==> config.mk <==
export PLATFORM = ihp-sg13g2
export DESIGN_NAME = vc_scheduler
export DESIGN_NICKNAME = d
export VERILOG_FILES = /design/src/rtl/vc_scheduler_pkg.sv /design/src/rtl/vc_arbiter.sv /design/src/rtl/vc_scheduler.sv
export SDC_FILE = /design/constraint.sdc
export NUM_CORES = 1
export LEC_CHECK = 0
export CELL_PAD_IN_SITES_DETAIL_PLACEMENT = 1
export CELL_PAD_IN_SITES_GLOBAL_PLACEMENT = 2
export CORE_AREA = 18 18 136 115
export DETAILED_ROUTE_END_ITERATION = 7
export DIE_AREA = 0 0 154 133
export DONT_BUFFER_PORTS = 1
export GPL_TIMING_DRIVEN = 0
export PLACE_DENSITY_LB_ADDON = 0.1
export RECOVER_POWER = 100
export SLEW_MARGIN = 20
export SYNTH_ARGS = -nofsm -noshare
export SYNTH_HDL_FRONTEND = slang
export SYNTH_HIERARCHICAL = 1
export SYNTH_SLANG_ARGS = --single-unit
==> constraint.sdc <==
create_clock -name clk -period 1.65 [get_ports clk]
set_clock_uncertainty 0.05 [all_clocks]
set_input_delay 0.0825 -clock clk [delete_from_list [all_inputs] [get_ports clk]]
set_output_delay 0.0825 -clock clk [all_outputs]
set_load 0.01 [all_outputs]
==> src/rtl/vc_scheduler_pkg.sv <==
// rtl/vc_scheduler_pkg.sv - shared constants and state encoding for the VC scheduler
package vc_scheduler_pkg;

    // One-hot controller states
    typedef enum logic [2:0] {
        ST_INIT   = 3'b001,
        ST_IDLE   = 3'b010,
        ST_ACTIVE = 3'b100
    } state_t;

    // Bit of a VC head word that selects the destination FIFO (0 = D0, 1 = D1)
    localparam int DEST_BIT = 4;

    // VC0 grants allowed back-to-back while VC1 is also waiting
    localparam int MAX_CONSEC_DEFAULT = 4;

endpackage

==> src/rtl/vc_arbiter.sv <==
// rtl/vc_arbiter.sv - VC eligibility, VC0-priority grant with VC1 starvation guard
module vc_arbiter
    import vc_scheduler_pkg::*;
#(
    parameter int MAX_CONSEC = MAX_CONSEC_DEFAULT
) (
    input  logic clk,
    input  logic reset_L,
    input  logic enable,
    input  logic vc0_empty,
    input  logic vc1_empty,
    input  logic vc0_dest,
    input  logic vc1_dest,
    input  logic d0_almost_full,
    input  logic d1_almost_full,
    output logic grant_vc0,
    output logic grant_vc1
);

    localparam int CW = $clog2(MAX_CONSEC + 1);
    localparam logic [CW-1:0] CNT_MAX = CW'(MAX_CONSEC);

    logic [CW-1:0] consec_cnt;
    logic          elig_vc0;
    logic          elig_vc1;

    // A VC may move a word only if it has one and its head's destination has room
    always_comb begin
        elig_vc0 = !vc0_empty && !(vc0_dest ? d1_almost_full : d0_almost_full);
        elig_vc1 = !vc1_empty && !(vc1_dest ? d1_almost_full : d0_almost_full);
    end

    // VC0 wins ties until it has taken MAX_CONSEC grants in a row over a waiting VC1
    always_comb begin
        grant_vc0 = 1'b0;
        grant_vc1 = 1'b0;
        if (enable) begin
            if (elig_vc0 && elig_vc1) begin
                if (consec_cnt == CNT_MAX) begin
                    grant_vc1 = 1'b1;
                end else begin
                    grant_vc0 = 1'b1;
                end
            end else if (elig_vc0) begin
                grant_vc0 = 1'b1;
            end else if (elig_vc1) begin
                grant_vc1 = 1'b1;
            end
        end
    end

    // Count VC0 wins that made VC1 wait; any VC1 service or VC1 not waiting restarts it
    always_ff @(posedge clk or negedge reset_L) begin
        if (!reset_L) begin
            consec_cnt <= '0;
        end else if (!elig_vc1 || grant_vc1) begin
            consec_cnt <= '0;
        end else if (grant_vc0 && (consec_cnt != CNT_MAX)) begin
            consec_cnt <= consec_cnt + 1'b1;
        end
    end

endmodule

==> src/rtl/vc_scheduler.sv <==
// rtl/vc_scheduler.sv - moves words from two VC FIFOs into two destination FIFOs
module vc_scheduler
    import vc_scheduler_pkg::*;
#(
    parameter int DATA_SIZE  = 10,
    parameter int MAX_CONSEC = MAX_CONSEC_DEFAULT
) (
    input  logic                 clk,
    input  logic                 reset_L,
    input  logic                 init,
    input  logic [DATA_SIZE-1:0] afVC_i,
    input  logic [DATA_SIZE-1:0] aeVC_i,
    input  logic [DATA_SIZE-1:0] afD_i,
    input  logic [DATA_SIZE-1:0] aeD_i,
    output logic [DATA_SIZE-1:0] afVC_o,
    output logic [DATA_SIZE-1:0] aeVC_o,
    output logic [DATA_SIZE-1:0] afD_o,
    output logic [DATA_SIZE-1:0] aeD_o,
    input  logic                 vc0_empty,
    input  logic                 vc1_empty,
    input  logic [7:0]           vc0_data,
    input  logic [7:0]           vc1_data,
    input  logic                 d0_almost_full,
    input  logic                 d1_almost_full,
    output logic                 pop_vc0,
    output logic                 pop_vc1,
    output logic                 push_d0,
    output logic                 push_d1,
    output logic [7:0]           data_d,
    output logic                 idle
);

    state_t state;
    state_t state_next;
    logic   grant_vc0;
    logic   grant_vc1;

    vc_arbiter #(
        .MAX_CONSEC(MAX_CONSEC)
    ) u_arbiter (
        .clk           (clk),
        .reset_L       (reset_L),
        .enable        (state == ST_ACTIVE),
        .vc0_empty     (vc0_empty),
        .vc1_empty     (vc1_empty),
        .vc0_dest      (vc0_data[DEST_BIT]),
        .vc1_dest      (vc1_data[DEST_BIT]),
        .d0_almost_full(d0_almost_full),
        .d1_almost_full(d1_almost_full),
        .grant_vc0     (grant_vc0),
        .grant_vc1     (grant_vc1)
    );

    // State register
    always_ff @(posedge clk or negedge reset_L) begin
        if (!reset_L) begin
            state <= ST_INIT;
        end else begin
            state <= state_next;
        end
    end

    // Next state: init only honoured in IDLE; ACTIVE drains until nothing is left to move
    always_comb begin
        state_next = state;
        case (state)
            ST_INIT: state_next = ST_IDLE;
            ST_IDLE: begin
                if (init) begin
                    state_next = ST_INIT;
                end else if (!vc0_empty || !vc1_empty) begin
                    state_next = ST_ACTIVE;
                end
            end
            ST_ACTIVE: begin
                if (vc0_empty && vc1_empty && !pop_vc0 && !pop_vc1) begin
                    state_next = ST_IDLE;
                end
            end
            default: state_next = ST_INIT;
        endcase
    end

    // FSM outputs: pops follow the arbiter directly so a word can leave every cycle
    always_comb begin
        idle    = (state == ST_IDLE);
        pop_vc0 = grant_vc0;
        pop_vc1 = grant_vc1;
    end

    // One-stage push pipeline; the routing decision is frozen at pop time
    always_ff @(posedge clk or negedge reset_L) begin
        if (!reset_L) begin
            push_d0 <= 1'b0;
            push_d1 <= 1'b0;
            data_d  <= 8'h00;
        end else begin
            push_d0 <= (pop_vc0 && !vc0_data[DEST_BIT]) || (pop_vc1 && !vc1_data[DEST_BIT]);
            push_d1 <= (pop_vc0 &&  vc0_data[DEST_BIT]) || (pop_vc1 &&  vc1_data[DEST_BIT]);
            if (pop_vc0) begin
                data_d <= vc0_data;
            end else if (pop_vc1) begin
                data_d <= vc1_data;
            end
        end
    end

    // Threshold registers reload only while in INIT
    always_ff @(posedge clk or negedge reset_L) begin
        if (!reset_L) begin
            afVC_o <= '0;
            aeVC_o <= '0;
            afD_o  <= '0;
            aeD_o  <= '0;
        end else if (state == ST_INIT) begin
            afVC_o <= afVC_i;
            aeVC_o <= aeVC_i;
            afD_o  <= afD_i;
            aeD_o  <= aeD_i;
        end
    end

endmodule

== Yosys cells after proc, flatten, opt, wreduce, memory -nomap -nowiden ==
Cells that the tools add are included.

* $add $sub $neg: 1
* Reductions and logical operators: 27
* Muxes and demuxes: 19
* Equality and inequality tests: 7

{| class="wikitable"
|+ Operators with widths
! operator !! count
|-
| 8-bit two-way mux || 2
|-
| 3-bit two-way mux || 5
|-
| 1-bit logical AND || 11
|-
| 1-bit two-way mux || 11
|-
| 1-bit zero test || 9
|-
| 3-bit one-hot mux with 3 select lines || 1
|-
| 3-bit equality test, second input constant || 2
|-
| 1-bit logical OR || 4
|-
| 2-bit nonzero test || 2
|-
| 3-bit by 1-bit adder with 3-bit output, second input constant || 1
|-
| 3-bit by 1-bit equality test with 1-bit output, second input constant || 1
|-
| 3-bit by 2-bit equality test with 1-bit output, second input constant || 1
|-
| 3-bit by 2-bit != test with 1-bit output, second input constant || 1
|-
| 3-bit != test, second input constant || 1
|-
| 2-bit != test, second input constant || 1
|-
| 2-bit AND reduction || 1
|}

* Register bits after elaboration: 56
* Logic and storage cells: 63
* Input port bits: 63
* Output and inout port bits: 53

== Longest topological paths before layout ==
Gate-level depths: netlist of run 1.

* Depth in word-level cells: 11
* Depth in mapped cells: 9
* Mapped depth without buffers: 8

== By module ==
Netlist of run 1, hierarchy kept.

{| class="wikitable"
|+ By module, submodules not included
! module !! instances !! area an instance (um2) !! sequential area each (um2) !! cells each
|-
| vc_scheduler || 1 || 3915.4 || 2596.4 || 154
|-
| vc_arbiter || 1 || 399.2 || 147.0 || 29
|}

== Worst setup path before layout of run 1 ==
No wires, ideal clock.

* Path kind: reg2reg
* Start: register state[2]
* End: register push_d0
* Data arrival time: 1.311 ns
* Path buffers: 2
* Period minus slack after synthesis: 1.491 ns
* Library setup time: 0.130 ns
* Stages on the path, launching flop included: 9
* Required time: 1.470 ns
* Setup slack: 0.159 ns
* Path through: dfrbpq_1 > nor2b_1 > and2_1 > inv_1 > nor4_1 > buf_1 > buf_2 > nand2_1 > o21ai_1

* Cells in the longest elaborated chain, start to end: 4
* Elaborated cells between the ends (all ways): 6
* Classes of those cells: eq/ne (1); mux (2); reduce/logical (3)

{| class="wikitable"
|+ RTL lines
! item !! line !! text
|-
| start: declaration || vc_scheduler.sv:33 || <nowiki>state_t state;</nowiki>
|-
| start signal: assignment || vc_scheduler.sv:59 || <nowiki>state <= state_next;</nowiki>
|-
| 3-bit equality test || vc_scheduler.sv:43 || <nowiki>.enable (state == ST_ACTIVE),</nowiki>
|-
| 1-bit two-way mux || vc_arbiter.sv:37 || <nowiki>if (enable) begin</nowiki>
|-
| via pop_vc0 || vc_scheduler.sv:25 || <nowiki>output logic pop_vc0,</nowiki>
|-
| 1-bit logical AND || vc_scheduler.sv:98 || <nowiki>push_d0 <= (pop_vc0 && !vc0_data[DEST_BIT]) || (pop_vc1 && !vc1_data[DEST_BIT]);</nowiki>
|-
| 1-bit logical OR || vc_scheduler.sv:98 ||
|-
| end signal: assignment || vc_scheduler.sv:98 ||
|-
| end: declaration || vc_scheduler.sv:27 || <nowiki>output logic push_d0,</nowiki>
|}

The timed path passes the listed nets, and every way through them passes these cells.
A chain may end at the register's enable or synchronous reset.

== Worst setup path after layout of run 1 ==
Same ends and word-level chain as after synthesis.

==> results, run 1 <==
- The number of distinct library cell variants in the gate-level netlist after synthesis is 25.
- The setup check on the worst reg-to-reg path leaves a slack of 0.09 ns.
- For this run, the top clock speed supported by timing is 642 MHz.
- The path class of the tightest hold or removal check is in2reg.
- The row count is 25.
- The number of tap instances is 0.
- The ratio of final minimum period to clock period is 94.4%.
- TritonCTS built the clock tree.
- The count of final hold-check violations was 0.
- After detailed routing, the total wire length is 10.4 mm.
- The total iterations of the first detailed-routing run is 4.
- After detailed routing, the number of remaining DRC violations is 0.
- The area taken by flip-flops and latches is 2750 µm².
- The TritonCTS buffer count is 9.
- The utilization after layout is 50.0%.
- The startpoint kind of the worst setup timing path is a flop.
- The flow ran to the end, but the final reports show violations.
- The placed instances occupy a cell area of 4370 µm².
- The routed wirelength normalized by instance count is 39.1 µm.
- For this design, the sink count on the clock tree is 56.
- After synthesis the cells add up to 4310 µm².
- STA classifies the critical path endpoint as a flop.
- The detail route stage leaves a number of antenna-violating nets equal to 0.
- The core region area is 11,100 µm².
- Yosys attributes the largest share of cell area to sg13g2_dfrbpq_1 64%, sg13g2_mux2_1 18%, sg13g2_o21ai_1 2.7%.
- The worst register-to-register path has a depth of 10.
- The cell area power density is 842 nW/µm².
- Dividing the detail-routed via count by the number of cells gives 6.34.
- Clock-pin slew was measured on the worst setup and hold paths at 0.05 ns.
- The routability congestion estimate is 0.557.
- Synthesis inferred 56 register bits.
- The longest clock path from root to sink contains 2 buffers.
- The starting density of the core is 38.8%.
- The slowest stage of the critical path belongs to the cell sg13g2_nor4_2.
- Traced cell by cell, the critical path runs through nor2b_2, and2_2, inv_2, nor4_2, buf_2, buf_4, buf_2, buf_4, nand2_1, o21ai_1.
- The number of fill cells is 658.
- The CTS root buffer is sg13g2_buf_4.
- The count of pins on the block boundary is 116.
- The overall die area is 20,500 µm².
- The worst endpoint required time is 1.70 ns.
- In this run the vertical extent of the chip is 133 µm.
- The routed design could run at a clock period as short as 1.56 ns.
- The arrival time at the worst endpoint is 1.61 ns.
- The maximum number of pins on one net before global-route repair is 57.
- The routed layout has 1,681 vias.
- The net count of the finished layout is 330.
- The via count of the first global-routing pass is 1,842.
- Summed over all nets, the half-perimeter wirelength after detailed placement is 7.05 mm.
- The repair_antennas step left the layout with diodes totalling 0.
- Setup repair after global routing left no endpoint under its margin.
- The warning count from the yosys run is 4.
- The post-synthesis net count is 246.
- The number of violations of the max-capacitance limit is 0.
- Along the worst path, the maximum fanout reaches 8.
- The leading area contributor after synthesis is sg13g2_dfrbpq_1.
- The checks that failed: max-fanout violations.
- The die boundary width is 154 µm.
- The detailed router finished its first iteration with 110 violations.
- Counting instances, the worst hold path has a depth of 3.
- The clock reaches the later pin of the worst-skew pair after 0.23 ns.
- The type of the setup path with the least slack is reg2reg.
- Setup violations remaining at the end of the flow were counted as 0.
- The smallest hold slack is 0.0219 ns.
- The global-route total usage across every layer is 6.99%.
- The largest incremental delay on the critical path is 0.26 ns.
- Of the cells placed in the final design, the portion with a size suffix greater than 1 is 10.2%.
- The area taken by multi-input logic gates is 1430 µm².
- The leakage power is 374 nW.
- In this run the biggest area consumer among cell types represents 63.6% of the synthesized area.
- Across the VDD grid, the largest voltage drop is 8.80 mV.
- The sum of overflow across all layers after global routing is 0.
- The relative slew slack is 69.9%.
- The share of the Yosys chip area taken by registers is 63.6%.
- The maximum level of the CTS H-tree is 3.
- The average cell area after synthesis is 23.6 µm².
- The signed area change from the synthesized netlist to the final layout is 28.8%.
- The number of max-fanout violations in the final report is 1.
- The number of antenna violations at the first check in global routing is 0.
- In this run the tool buffered the top-level ports with 0 buffer cells.
- At the pin with the least slew margin, the transition time is 0.754 ns.
- The final-report max-slew violation count is 0.
- The first global-routing pass estimated 15.3 mm of wire.
- The cell count after synthesis is 183.
- The post-route standard cell area excluding fillers is 5560 µm².
[worst paths after layout]
| check | from | to |
|---|---|---|
| max | state[2]$_DFFE_PN0P_ | push_d0$_DFF_PN0_ |
| min | vc0_empty | u_arbiter/consec_cnt[1]$_DFFE_PN0P_ |
| max reg2reg | state[2]$_DFFE_PN0P_ | push_d0$_DFF_PN0_ |
| min reg2reg | u_arbiter/consec_cnt[2]$_DFFE_PN0P_ | u_arbiter/consec_cnt[2]$_DFFE_PN0P_ |
| max in group asynchronous | reset_L | afD_o[6]$_DFFE_PN0P_ |
| min in group asynchronous | reset_L | u_arbiter/consec_cnt[2]$_DFFE_PN0P_ |
[metrics by stage]
step	power [W]	instances	setup slack, ns	setup TNS (ns)
2_1_floorplan	0.00382	183	0.159	0
3_3_place_gp	0.00404	183	-0.201	-1.71
3_5_place_dp	0.00410	191	-0.483	-3.99
4_1_cts	0.00469	261	0.0201	0
5_1_grt	0.00491	265	0.00577	0
6_report	0.00468	265	0.0918	0
[cells by family after synthesis]
kind of cell	after synthesis	share of synthesized area, %
simple gates	41	8.71
compound gates	29	6.31
buf+inv	15	3.74
flops	56	63.6
mux	42	17.7
[worst max-delay path: cells and delay by family, from the launching register on]
kind	cells	cell delay, ns
AND/OR/NAND/NOR	4	0.58
flip-flops	1	0.20
AO/OA/AOI/OAI	1	0.04
buffers and inverters	5	0.54
[layout make-up]
| cell class | instances | share of cell area, % |
|---|---|---|
| sequential | 56 | 49.4 |
| clock buffer | 9 | 2.35 |
| timing repair buffer | 73 | 19.6 |
| buffer | 7 | 2.15 |
| multi-input combinational | 112 | 25.7 |
| inverter | 8 | 0.816 |
[cells in the mapped netlist, drive strengths merged]
cell type   n
inv         8
a21oi      12
a21o        1
or3         1
nor2b       2
nand4       2
or2         1
and3        1
nand2b      1
mux2       42
nand2      11
and2       10
o21ai      13
nand3       3
nand3b      1
buf         7
a22oi       3
nor4        1
dfrbpq     56
nor3        4
nor2        3
[repair_timing]
action	CTS	global route
gates resized for setup	9	2
setup endpoints to repair	11	9
setup buffers	1	3
hold buffers	60	1
hold endpoints to repair	111	56
pin swaps	1	1
gates cloned	0	0
[flip-flops by register name, indices dropped and copies added, names as in the netlist]
register,cells
aeD_o,10
aeVC_o,10
afD_o,10
afVC_o,10
data_d,8
state,3
u_arbiter/consec_cnt,3
push_d0,1
push_d1,1
[placed cells by master (no fill, tap or decap), types with 2 or more instances in the layout]
cell / instances
sg13g2_nor3_1: 3
sg13g2_o21ai_1: 13
sg13g2_a22oi_1: 3
sg13g2_dlygate4sd3_1: 60
sg13g2_nor2_1: 2
sg13g2_mux2_1: 42
sg13g2_buf_8: 4
sg13g2_buf_2: 4
sg13g2_nand4_1: 2
sg13g2_a21oi_1: 12
sg13g2_nand3_1: 3
sg13g2_dfrbpq_1: 55
sg13g2_inv_1: 7
sg13g2_buf_1: 10
sg13g2_nand2_1: 11
sg13g2_buf_4: 11
sg13g2_and2_1: 9
[routing by layer]
metal / global-route usage (%) / wire, µm / up-vias
Metal1: - / - / 855
Metal2: 18.7 / 5770 / 808
Metal3: 10.4 / 4490 / 16
Metal4: 0 / 107 / 2
Metal5: 0 / 2 / -
[where the power goes]
| part | total (W) | switching (W) | internal (W) |
|---|---|---|---|
| logic | 0.00111 | 0.000373 | 0.000742 |
| clock network | 0.000481 | 0.000279 | 0.000201 |
| registers | 0.00309 | 0.000417 | 0.00267 |
| total | 0.00468 | 0.00107 | 0.00361 |
No activity file was read; power rests on OpenSTA's default activity.
==> run 2, diff against run 1 <==
--- a/config.mk
+++ b/config.mk
@@ -5,6 +5,7 @@
 export SDC_FILE = /design/constraint.sdc
 export NUM_CORES = 1
 export LEC_CHECK = 0
+export ABC_CLOCK_PERIOD_IN_PS = 1650
 export CELL_PAD_IN_SITES_DETAIL_PLACEMENT = 1
 export CELL_PAD_IN_SITES_GLOBAL_PLACEMENT = 2
 export CORE_AREA = 18 18 136 115
@@ -12,6 +13,7 @@
 export DIE_AREA = 0 0 154 133
 export DONT_BUFFER_PORTS = 1
 export GPL_TIMING_DRIVEN = 0
+export HOLD_SLACK_MARGIN = 0.02
 export PLACE_DENSITY_LB_ADDON = 0.1
 export RECOVER_POWER = 100
 export SLEW_MARGIN = 20
==> constraint.sdc (replaced) <==
create_clock -name clk -period 1.65 [get_ports clk]
set_clock_uncertainty 0.05 [all_clocks]
set_input_delay 0.0825 -clock clk [delete_from_list [all_inputs] [get_ports clk]]
set_output_delay 0.0825 -clock clk [all_outputs]
set_load 0.005 [all_outputs]
==> results, run 2 (synthesis results as in run 1) <==
- The run finished, with violations left.
- The checks that failed: max-fanout violations.
- The most common cell after layout, fill and taps aside is sg13g2_dlygate4sd3_1.
- The post-route standard cell area excluding fillers is 5520 µm².
- The final cell count without fillers is 263.
- Data arrives at the worst endpoint at 1.60 ns.
- The endpoint identified for the worst register-to-register timing path is push_d0$_DFF_PN0_.
- The clock latency on the worst-skew pair is 0.24 ns.
- Adding up every negative setup slack in the final design gives 0 ns.
- Setup violations remaining at the end of the flow were counted as 0.
- In this run the worst hold path is classified as in2reg.
- The signed area change from the synthesized netlist to the final layout is 28.0%.
- In this run, the number of DRC markers left after iteration 0 of detailed routing was 109.
- For this design, the slowest cell found on the critical path is sg13g2_dfrbpq_2.
- The count of final hold-check violations is 0.
- The post-placement setup slack is -0.412 ns.
- The overall die area is 20,500 µm².
- At the pin with the least slew margin, the transition time is 0.752 ns.
- The sum of overflow across all layers after global routing is 0.
- The number of nets still failing antenna checks after routing is 0.
- In the layout the commonest cells are 61 x sg13g2_dlygate4sd3_1, 55 x sg13g2_dfrbpq_1, 42 x sg13g2_mux2_1.
- The remaining design rule violation count is 0.
- The worst endpoint required time is 1.70 ns.
- The total number of vias is 1,676.
- Setup repair after global routing left no endpoint under its margin.
- Traced cell by cell, the critical path runs through nor2b_2, and2_2, inv_2, nor4_2, buf_2, buf_4, buf_2, buf_4, nand2_1, o21ai_1.
- The relative slew slack is 70.0%.
- The via count of the first global-routing pass is 1,838.
- In this run, placement finished with an instance count of 191.
- Max-cap violations in this run came to 0.
- The core region area is 11,100 µm².
- The register-to-register setup slack is 0.10 ns.
- The routed design has 10.4 mm of wire.
- In the final layout, the multi-input gates occupy 1430 µm².
- The startpoint identified for the worst register-to-register timing path is state[2]$_DFFE_PN0P_.
- Clock-pin slew was measured on the worst setup and hold paths at 0.06 ns.
- For hold timing, the worst endpoint is u_arbiter/consec_cnt[0]$_DFFE_PN0P_.
- The number of tap instances is 0.
- Static timing analysis puts the maximum clock frequency at 646 MHz.
- VDD sags by at most 5.68 mV.
- The worst setup path is launched from a flop.
- The port buffer count is 0.
- The final-stage net count is 328.
- The number of antenna violations at the first check in global routing is 0.
- On the worst path, the slowest cell contributes a delay of 0.22 ns.
- The row count is 25.
- The worst path uses 93.9% of the clock period.
- The number of vias per cell after detailed routing is 6.37.
- After detailed routing, the Metal4 layer carries 89 µm of wire.
- In this run the number of cells on the critical path is 10.
- The number of antenna diodes in the final layout is 0.
- The critical path contains buffers and inverters numbering 5 combined.
- The cell area power density is 819 nW/µm².
- The number of max-fanout violations in the final report is 1.
- The global-route total usage across every layer is 6.98%.
- The family of cells with the greatest summed delay on the critical path is simple AND/OR/NAND/NOR gates.
- The first global-routing pass estimated 15.3 mm of wire.
- The count of pins on the block boundary is 116.
- The root buffer cell chosen for the clock tree is sg13g2_buf_4.
- The die boundary width is 154 µm.
- The critical path is of the reg2reg type.
- The starting density of the core is 38.8%.
- The total iterations of the first detailed-routing run is 4.
- No sink is reached through more buffers than the 2 on the longest clock path.
- The routability congestion estimate is 0.557.
- The final worst-path setup slack is 0.101 ns.
- The TritonCTS clock tree is built.
- The HPWL after detailed placement is 7.05 mm.
- Entering global routing, the biggest net connects 57 pins.
- The critical path capture point type is a flop.
- The startpoint identified for the worst hold timing path is d1_almost_full.
- The number of cells on the worst reg-to-reg path is 10.
- Summed over all cells, the static leakage comes to 376 nW.
- The minimum clock period is 1.55 ns.
- The routed wirelength normalized by instance count is 39.4 µm.
- After detailed routing, the wire length on Metal2 is 5.77 mm.
- The die boundary height is 133 µm.
- The worst hold path stage count is 3.
- The layout has 658 filler cells.
- Cells fill 49.7% of the core in the end.
- The TritonCTS buffer count is 9.
- The post-route netlist has 9.51% of its cells at a drive strength greater than 1.
- The placed instances occupy a cell area of 4370 µm².
- Summed over all nets, wire length on Metal3 after detailed routing comes to 4.51 mm.
- Across the whole layout, storage elements account for 2750 µm².
- Counting every sink on the clock net gives 56.
- The maximum level of the CTS H-tree is 3.
- The final-report max-slew violation count was 0.
- Along the worst path, the maximum fanout reaches 8.
run 2: changes by cell type in the layout (fill, tap and decap cells not counted), sizes merged:
cell and change:
dlygate4sd3 +1, buf -3
run 2: layout make-up:
class,count,share of cell area (%)
Timing Repair Buffer,71,19.7
Clock buffer,9,2.37
Inverter,8,0.822
Sequential cell,56,49.7
Multi-Input combinational cell,112,25.8
Buffer,7,1.58
run 2: where the power goes:
group	switching, W	total [W]	internal, W
sequential	0.000319	0.00299	0.00267
combinational	0.000361	0.00105	0.000693
clock	0.000280	0.000482	0.000201
run 2: how the worst max path moves through the flow:
| stage | from | to | slack (ns) |
|---|---|---|---|
| 2_1_floorplan | state[2]$_DFFE_PN0P_ | push_d0$_DFF_PN0_ | 0.24 |
| 3_3_place_gp | state[2]$_DFFE_PN0P_ | push_d0$_DFF_PN0_ | -0.13 |
| 3_5_place_dp | state[2]$_DFFE_PN0P_ | push_d0$_DFF_PN0_ | -0.41 |
| 4_1_cts | state[2]$_DFFE_PN0P_ | push_d0$_DFF_PN0_ | 0.03 |
| 5_1_grt | state[2]$_DFFE_PN0P_ | data_d[6]$_DFFE_PN0P_ | 0.003 |
| 6_report | state[2]$_DFFE_PN0P_ | push_d0$_DFF_PN0_ | 0.10 |
run 2: per-layer routing:
metal   up-vias  part of all wire, %  track usage [%]
Metal5        -                    0                0
Metal2      812                   56             18.7
Metal1      852                    -                -
Metal3       12                   44             10.3
Metal4        0                 0.86                0
run 2: worst register-to-register path, delay by kind of cell (launching register included):
family | cells | stage delay, ns
DFF | 1 | 0.22
and+or+nand+nor | 4 | 0.56
AOI/OAI and AO/OA | 1 | 0.04
buffers and inverters | 5 | 0.54
run 2: timing repair:
action	4_1_cts	5_1_grt
pin swaps	1	1
hold buffers	60	2
setup buffers	1	0
endpoints found under the hold margin	112	56
gates resized for setup	8	3
endpoints found under the setup margin	11	8
run 2: metrics by stage:
| stage | hold WS, ns | power, W |
|---|---|---|
| after floorplan | 0.114 | 0.00371 |
| after global placement | 0.120 | 0.00394 |
| after detailed placement | 0.134 | 0.00400 |
| after CTS | -0.101 | 0.00458 |
| after global routing | 0.0685 | 0.00475 |
| final | 0.0917 | 0.00452 |
